### src/rtl/ms13_peer.sv
// ms13_peer: far-side counterpart for the TestMasterSlave13 port group.
// Captures notified master values into a FIFO and keeps a running sum of them.
// Each queued value is replayed as two slave-input phases with one-cycle syncs.
//
// state | meaning
// SEC_A | idle; pop the head and emit phase 1 once the FIFO has data
// SEC_B | phase 2: emit hold + s_in
// SEC_C | phase 2 done; pop the next value straight away, or return to idle
module ms13_peer #(
  parameter int                 DEPTH  = 4,
  parameter logic signed [31:0] OFFSET = 32'sd1,
  localparam int                CW     = $clog2(DEPTH + 1)
) (
  input  logic          clk,
  input  logic          rst,
  input  logic [31:0]   m_in_data,
  input  logic          m_in_notify,
  output logic [31:0]   m_out_data,
  output logic [31:0]   s_out1,
  output logic          s_out1_sync,
  output logic [31:0]   s_out2,
  output logic          s_out2_sync,
  input  logic [31:0]   s_in,
  output logic [CW-1:0] count,
  output logic          overflow
);

  localparam int PW = (DEPTH > 1) ? $clog2(DEPTH) : 1;
  localparam logic [CW-1:0] DEPTH_C = CW'(DEPTH);

  typedef enum logic [1:0] {SEC_A = 2'd0, SEC_B = 2'd1, SEC_C = 2'd2} state_e;

  state_e        state_q, state_d;
  logic [31:0]   mem_q [DEPTH];
  logic [31:0]   mem_d [DEPTH];
  logic [PW-1:0] wr_ptr_q, wr_ptr_d, rd_ptr_q, rd_ptr_d;
  logic [CW-1:0] count_q, count_d;
  logic [31:0]   hold_q, hold_d;
  logic [31:0]   sum_q, sum_d;
  logic [31:0]   s_out1_q, s_out1_d, s_out2_q, s_out2_d;
  logic          s1_sync_q, s1_sync_d, s2_sync_q, s2_sync_d;
  logic          overflow_q, overflow_d;
  logic          pop, push;

  // State register.
  always_ff @(posedge clk) begin
    if (rst) state_q <= SEC_A;
    else     state_q <= state_d;
  end

  // Next-state: A and C both start a new value when data is queued.
  always_comb begin
    state_d = state_q;
    case (state_q)
      SEC_A:   state_d = (count_q != '0) ? SEC_B : SEC_A;
      SEC_B:   state_d = SEC_C;
      SEC_C:   state_d = (count_q != '0) ? SEC_B : SEC_A;
      default: state_d = SEC_A;
    endcase
  end

  // FSM outputs: pop the head for phase 1, or emit phase 2 from the hold value.
  always_comb begin
    pop       = 1'b0;
    hold_d    = hold_q;
    s_out1_d  = s_out1_q;
    s1_sync_d = 1'b0;
    s_out2_d  = s_out2_q;
    s2_sync_d = 1'b0;
    case (state_q)
      SEC_A, SEC_C: begin
        if (count_q != '0) begin
          pop       = 1'b1;
          hold_d    = mem_q[rd_ptr_q];
          s_out1_d  = mem_q[rd_ptr_q] + OFFSET;
          s1_sync_d = 1'b1;
        end
      end
      SEC_B: begin
        s_out2_d  = hold_q + s_in;
        s2_sync_d = 1'b1;
      end
      default: ;
    endcase
  end

  // FIFO bookkeeping; a full FIFO still accepts when the head leaves this cycle.
  always_comb begin
    push       = m_in_notify && ((count_q < DEPTH_C) || pop);
    overflow_d = overflow_q | (m_in_notify & ~push);
    sum_d      = push ? (sum_q + m_in_data) : sum_q;
    mem_d      = mem_q;
    wr_ptr_d   = wr_ptr_q;
    rd_ptr_d   = rd_ptr_q;
    count_d    = count_q;
    if (push) begin
      mem_d[wr_ptr_q] = m_in_data;
      wr_ptr_d        = wr_ptr_q + PW'(1);
    end
    if (pop) rd_ptr_d = rd_ptr_q + PW'(1);
    case ({push, pop})
      2'b10:   count_d = count_q + CW'(1);
      2'b01:   count_d = count_q - CW'(1);
      default: count_d = count_q;
    endcase
  end

  // FIFO storage needs no reset; occupancy and pointers define validity.
  always_ff @(posedge clk) begin
    mem_q <= mem_d;
  end

  // Datapath and output registers.
  always_ff @(posedge clk) begin
    if (rst) begin
      wr_ptr_q   <= '0;
      rd_ptr_q   <= '0;
      count_q    <= '0;
      hold_q     <= '0;
      sum_q      <= '0;
      s_out1_q   <= '0;
      s_out2_q   <= '0;
      s1_sync_q  <= 1'b0;
      s2_sync_q  <= 1'b0;
      overflow_q <= 1'b0;
    end else begin
      wr_ptr_q   <= wr_ptr_d;
      rd_ptr_q   <= rd_ptr_d;
      count_q    <= count_d;
      hold_q     <= hold_d;
      sum_q      <= sum_d;
      s_out1_q   <= s_out1_d;
      s_out2_q   <= s_out2_d;
      s1_sync_q  <= s1_sync_d;
      s2_sync_q  <= s2_sync_d;
      overflow_q <= overflow_d;
    end
  end

  assign m_out_data  = sum_q;
  assign s_out1      = s_out1_q;
  assign s_out1_sync = s1_sync_q;
  assign s_out2      = s_out2_q;
  assign s_out2_sync = s2_sync_q;
  assign count       = count_q;
  assign overflow    = overflow_q;

endmodule

### config.mk
export PLATFORM = ihp-sg13g2
export DESIGN_NAME = ms13_peer
export DESIGN_NICKNAME = d
export VERILOG_FILES = /design/src/rtl/ms13_peer.sv
export SDC_FILE = /design/constraint.sdc
export NUM_CORES = 1
export LEC_CHECK = 0
export BUFFER_PORTS_ARGS = -buffer_cell sg13g2_buf_4
export CAP_MARGIN = 20
export CORE_ASPECT_RATIO = 0.5
export CORE_MARGIN = 20
export CORE_UTILIZATION = 30
export CTS_CLUSTER_SIZE = 5
export DETAILED_ROUTE_END_ITERATION = 8
export HOLD_SLACK_MARGIN = 0.03
export PLACE_DENSITY = 0.46
export SYNTH_ARGS = -nofsm -noshare
export SYNTH_HDL_FRONTEND = slang
export SYNTH_SLANG_ARGS = --single-unit
### constraint.sdc
create_clock -name clk -period 6 [get_ports clk]
set_input_delay 0.3 -clock clk [delete_from_list [all_inputs] [get_ports clk]]
set_output_delay 0.3 -clock clk [all_outputs]
set_load 0.05 [all_outputs]
==> impl_metrics.ini, run 1 <==
[run_status]
status = finished, final reports clean

[logic_synthesis]
netlist_instances = 1694
synth_area_mm2 = 0.02813
syn_area_per_cell_um2 = 16.60
synth_area_leader_cell = dfrbpq_1
synth_common_cells = 268 x dfrbpq_1, 209 x nand2_1, 191 x buf_1
yosys-top-cells-area = dfrbpq_1 47%, mux2_1 6.5%, nand2_1 5.4%
ys_ff_latch = 268
yosysWarnings = 1
synthMostInstantiatedCell = dfrbpq_1
yosysSeqAreaShare_pct = 46.68
synth_cell_types = 35
synth-main-ff-cell = dfrbpq_1
synthDominantCellAreaShare_pct = 46.68

[drt]
ant_nets = 0
drt_iter0_markers = 355
vias = 11770
dr.pass1.iters = 4
post_drt_via_cell_ratio = 5.619
drc = 0
routed_wirelength_mm = 61.07
wl_per_cell_um = 29.16

[critical_path]
crit_type = reg -> reg
critPathLaunchType = flop
crit_required_ns = 6.16
critPathArrivalTime_ns = 3.04
cp_num_buf_inv = 3
cp_slowest_cell = buf_1
cp_common_cell = buf_1
path_cells = buf_1, buf_1, buf_1, mux4_1, and4_1, and4_1, nand2_2, nor4_2, nand3_1, mux2_1, o21ai_1
slowest_delay_ns = 0.40
crit_path_end_kind = flop
cpLargestDelayFamily = buffers and inverters
worstPathMaxFanout = 8

[final_layout]
area_delta_synth_final_pct = 22.84
diodes = 0
drive_gt1_share_pct = 11.32
final_cell_area_mm2 = 0.03455
nets = 2160
finalNonFillerCells = 2094

[clock_network]
clk_path_buf_depth = 3
cts.sinks = 268
ctsResizeCount = 0
numCtsBuffers = 63
htree_levels = 3
cts_setup_buffers = 0
clockRootBuffer = buf_16
clkTransAtPathRegs_ns = 0.02
insertion_delay_ns = 0.28
cts_hold_buf = 0
cts_tree = done

[hold_path]
hp-class = in -> reg

[timing]
period_needed_ns = 2.878
tns_ns = 0
fin_crit_sh_pct = 47.96
drv_fanout = 0
worst_pin_slew_ns = 0.6697
clock.fmax_mhz = 347.5
slew_headroom_pct = 73.29
drv_slew = 0
hold_viol_final = 0
setup_violations = 0
hold_ws_ns = 0.2127
rsz0062_at_grt = false
clock_skew_ns = 0.005933

[placement]
placed_area_mm2 = 0.03159
dp_hpwl_mm = 48.38
gp_congestion = 0.4690
io_buffers = 168
dp.cells = 2028

[power_and_ir_drop]
pwr-share-comb_pct = 25.1
switching_share_pct = 26.43
vdd_drop_max_v = 0.01541
clockPowerShare_pct = 30.3
totalPowerFinal_uw = 7416
p_per_area_mw_per_mm2 = 214.7
power.leakage_uw = 3.770
switchingPower_uw = 1960
p_seq_share_pct = 44.6
intPower_uw = 5453

[flow_run]
maxCapViolCount = 0

[die]
core_mm2 = 0.09155
start_util_pct = 30.72
chipWidth_um = 473.0
die-area_mm2 = 0.1213
tapCellCount = 0
fp.dieH_um = 256.5
num_rows = 56
ios = 169

[global_route]
grt_max_degree = 9
globalRouteTotalUtil_pct = 6.512
grt_pass1_vias = 12520
grt-ovfl-total = 0
grt_pass1_wl_mm = 91.38
antenna_found_initial = 0
## cell usage in the layout, fill, tap and decap left out, drive strengths merged, types with 17 or more instances in the layout
| cell type | n |
|---|---|
| a21oi | 115 |
| dfrbpq | 268 |
| nor2 | 159 |
| nand3 | 42 |
| o21ai | 116 |
| nand4 | 17 |
| and2 | 25 |
| tiehi | 268 |
| mux4 | 32 |
| inv | 44 |
| a221oi | 19 |
| xor2 | 44 |
| nand2 | 210 |
| mux2 | 101 |
| or2 | 21 |
| a21o | 21 |
| xnor2 | 99 |
| nor3 | 52 |
| buf | 344 |
## final timing paths
kind | from | to | slack, ns | cells past startpoint
max | rd_ptr_q[0]$_SDFFE_PP0P_ | s_out1[31]$_SDFFE_PP0P_ | 3.12 | 11
min reg2reg | mem_q[49]$_DFFE_PP_ | mem_q[49]$_DFFE_PP_ | 0.28 | 2
min | rst | wr_ptr_q[1]$_SDFFE_PP0P_ | 0.21 | 2
max reg2reg | rd_ptr_q[0]$_SDFFE_PP0P_ | s_out1[31]$_SDFFE_PP0P_ | 3.12 | 11
## worst register-to-register path, stage delays in order (launching register included)
cell      delay, ns
dfrbpq_1       0.17
buf_1          0.30
buf_1          0.34
buf_1          0.40
mux4_1         0.32
and4_1         0.25
and4_1         0.26
nand2_2        0.13
nor4_2         0.24
nand3_1        0.15
mux2_1         0.16
o21ai_1        0.04
## routing by layer
metal,GRT usage (%),vias to the layer above,wire length (um)
Metal1,-,6469,-
Metal2,14.17,5227,30550
Metal3,12.04,66,30200
Metal4,0,5,205
Metal5,0,-,111
## registers in the layout (all words and copies together) (netlist names)
name,cells
count,3
hold_q,32
m_out_data,32
mem_q,128
overflow,1
rd_ptr_q,2
s_out1,32
s_out1_sync,1
s_out2,32
s_out2_sync,1
state_q,2
wr_ptr_q,2
## per-stage QoR
step | util, % | setup WS, ns
floorplan | - | 3.673
global placement | 34.51 | 3.066
detailed placement | 34.51 | 3.052
CTS | 37.74 | 3.113
global route | 37.74 | 2.909
finish | 37.74 | 3.122
## cells by family after synthesis
group	share of synthesized area, %
other	0.02581
xor gates and xnor gates	7.380
DFF	46.68
buffers and inverters	6.922
muxes	10.85
AOI/OAI and AO/OA	9.959
and+or+nand+nor	18.18
## power by group through the flow
stage,Combinational [uW],Sequential (uW),Clock [uW]
2_1_floorplan,1210,3450,0
5_1_grt,2050,3360,2360
3_5_place_dp,1890,3340,0
3_3_place_gp,1880,3340,0
6_report,1860,3310,2250
4_1_cts,1900,3320,2280
## final cells by class
type / instances / area, um2
timing repair buffer: 279 / 3244
sequential: 268 / 13130
clock buffer: 65 / 2948
tie: 268 / 1945
inverter: 43 / 234.1
multi-input combinational: 1170 / 13040
fill: 5750 / 57000
clock inverter: 1 / 7.258
No activity file was read; power rests on OpenSTA's default activity.
==> run 2: changes to the inputs <==
--- a/config.mk
+++ b/config.mk
@@ -5,6 +5,7 @@
 export SDC_FILE = /design/constraint.sdc
 export NUM_CORES = 1
 export LEC_CHECK = 0
+export ABC_AREA = 1
 export BUFFER_PORTS_ARGS = -buffer_cell sg13g2_buf_4
 export CAP_MARGIN = 20
 export CORE_ASPECT_RATIO = 0.5
@@ -13,7 +14,7 @@
 export CTS_CLUSTER_SIZE = 5
 export DETAILED_ROUTE_END_ITERATION = 8
 export HOLD_SLACK_MARGIN = 0.03
-export PLACE_DENSITY = 0.46
+export PLACE_DENSITY = 0.49
 export SYNTH_ARGS = -nofsm -noshare
 export SYNTH_HDL_FRONTEND = slang
 export SYNTH_SLANG_ARGS = --single-unit
==> constraint.sdc (replaced) <==
create_clock -name clk -period 2.5 [get_ports clk]
set_input_delay 0.125 -clock clk [delete_from_list [all_inputs] [get_ports clk]]
set_output_delay 0.125 -clock clk [all_outputs]
set_load 0.05 [all_outputs]
==> impl_metrics.ini, run 2 <==
[die]
start_util_pct = 30.67
tapCellCount = 0
core_mm2 = 0.08495
ios = 169
num_rows = 54
chipWidth_um = 456.7
die-area_mm2 = 0.1134
fp.dieH_um = 248.4

[critical_path]
cp_common_cell = buf_1
crit_required_ns = 2.65
slowest_delay_ns = 0.20
crit_type = reg -> reg
worstPathMaxFanout = 5
worstReg2RegStart = rd_ptr_q[0]$_SDFFE_PP0P_
r2r_setup_slack_ns = -0.27
worstRegToRegCells = 34
crit_path_end_kind = flop
critPathLaunchType = flop
worstReg2RegEnd = s_out1[8]$_SDFFE_PP0P_
critPathArrivalTime_ns = 2.92
cp_slowest_cell = dfrbpq_2

[drt]
routed_wirelength_mm = 60.72
vias = 13130
dr.pass1.iters = 4
ant_nets = 0
drc = 0
drt_iter0_markers = 441
post_drt_via_cell_ratio = 5.106
wl_per_cell_um = 23.62

[clock_network]
clkTransAtPathRegs_ns = 0.02
numCtsBuffers = 63
htree_levels = 3
cts_tree = done
clk_path_buf_depth = 3
clockRootBuffer = buf_16
cts.sinks = 268
insertion_delay_ns = 0.28

[hold_path]
hold_path_depth = 3
hp-start = m_in_data[22]
hp-class = in -> reg
min_to = mem_q[54]$_DFFE_PP_

[timing]
worst_pin_slew_ns = 0.4602
period_needed_ns = 2.771
fin_ws_ns = -0.2712
clock_skew_ns = 0.006378
slew_headroom_pct = 81.65
hold_viol_final = 0
drv_slew = 0
tns_ns = -1.183
drv_fanout = 0
rsz0062_at_grt = true
clock.fmax_mhz = 360.9
setup_violations = 8
fin_crit_sh_pct = 110.8

[final_layout]
multiInputGateArea_mm2 = 0.01134
final_cell_mix = 359 x nand2_1, 334 x buf_1, 301 x o21ai_1
largest_reg_flops = 128
nets = 2637
fill_cells = 5372
layout_commonest_cell = nand2_1
area_delta_synth_final_pct = 36.54
drive_gt1_share_pct = 13.77
regMostFlops = mem_q
seqCellArea_mm2 = 0.01314
diodes = 0

[power_and_ir_drop]
switchingPower_uw = 5901
intPower_uw = 13700
p_per_area_mw_per_mm2 = 551.1
power.leakage_uw = 3.287
clockPowerShare_pct = 27.4
switching_share_pct = 30.10
pwr-share-comb_pct = 30.3
p_seq_share_pct = 42.3
vdd_drop_max_v = 0.01359

[flow_run]
maxCapViolCount = 0

[logic_synthesis]
yosys-top-cells-area = dfrbpq_1 50%, nand2_1 12%, o21ai_1 10%
syn_area_per_cell_um2 = 14.42
ys_ff_latch = 268
synth_common_cells = 415 x nand2_1, 301 x o21ai_1, 268 x dfrbpq_1
yosysSeqAreaShare_pct = 50.40
synth_cell_types = 32
synth_area_mm2 = 0.02605
netlist_instances = 1807
synthMostInstantiatedCell = nand2_1
synth-main-ff-cell = dfrbpq_1
yosysWarnings = 1
synthDominantCellAreaShare_pct = 50.40
synth_area_leader_cell = dfrbpq_1

[global_route]
top_usage_layer = Metal2
grt_pass1_wl_mm = 93.29
globalRoutemetal4Util_pct = 0.1114
antenna_found_initial = 0
globalRouteTotalUtil_pct = 6.971
grt_max_degree = 9
grtUsagemetal2_pct = 15.23
grt_pass1_vias = 13950
grt_use_metal3_pct = 12.76
grt-ovfl-total = 0

[run_status]
violations = setup timing
status = complete, but fails checks

[placement]
dp_hpwl_mm = 47.94
dp_slack_ns = -0.1113
io_buffers = 168
gp_congestion = 0.4806
[run 2: metal layers]
metal / vias to the layer above / wire length (um) / part of all wire (%)
Metal1: 7331 / - / -
Metal2: 5708 / 29950 / 49
Metal3: 87 / 30060 / 49
Metal4: 2 / 678 / 1.1
Metal5: - / 36 / 0.059
[run 2: how the worst max path moves through the flow]
stage	from	to	cells after the start
after floorplan	rd_ptr_q[0]$_SDFFE_PP0P_	s_out1[31]$_SDFFE_PP0P_	28
after global placement	m_in_data[0]	m_out_data[31]$_SDFFE_PP0P_	33
after detailed placement	rd_ptr_q[0]$_SDFFE_PP0P_	s_out1[31]$_SDFFE_PP0P_	28
after CTS	rd_ptr_q[0]$_SDFFE_PP0P_	s_out1[31]$_SDFFE_PP0P_	28
after global routing	rd_ptr_q[0]$_SDFFE_PP0P_	s_out1[29]$_SDFFE_PP0P_	29
final	rd_ptr_q[0]$_SDFFE_PP0P_	s_out1[8]$_SDFFE_PP0P_	34
[run 2: through the flow]
step                      instance area (um2)  power [uW]  std cells  hold WS (ns)  util [%]
after detailed placement                31470       14090       2394        0.2814     37.04
final                                   35570       19600       2571       0.09889     41.87
after floorplan                         28000       11890       2074        0.1894         -
after CTS                               35380       19700       2582       0.04769     41.65
after global routing                    35570       20710       2571       0.06324     41.87
after global placement                  31470       14060       2394        0.2779     37.04
[run 2: cell type report]
class,instances,share of cell area (%)
inverters,188,2.902
clock buffers,65,8.289
repair buffers,525,14.52
clock inverters,1,0.02040
multi-input cells,1256,31.87
flip-flops and latches,268,36.93
tie cells,268,5.468
[run 2: power groups by stage]
stage | Sequential, uW | Combinational, uW | Clock [uW]
after floorplan | 8960 | 2930 | 0
after global placement | 8330 | 5730 | 0
after detailed placement | 8340 | 5750 | 0
after CTS | 8310 | 5940 | 5450
after global routing | 8420 | 6660 | 5630
final | 8290 | 5940 | 5370
[run 2: cell families (layout without fill, tap and decap cells)]
logic type	Yosys count	in the layout	share of synthesized area [%]
compound gates	529	529	18.64
xor+xnor	89	89	4.959
buf+inv	282	779	7.069
flops	268	268	50.40
other cells	1	268	0.02786
simple gates	638	638	18.90
[run 2: worst max-delay path: cells and delay by family, from the launching register on]
family	cells	cell delay, ns
simple gates	8	0.60
buf+inv	23	1.57
flops	1	0.20
compound gates	3	0.28
[run 2: timing repair]
item,CTS,global route
setup buffers,121,33
endpoints found under the setup margin,8,35
hold buffers,2,0
resized for setup,11,75
endpoints found under the hold margin,4,0
pin swaps,11,30
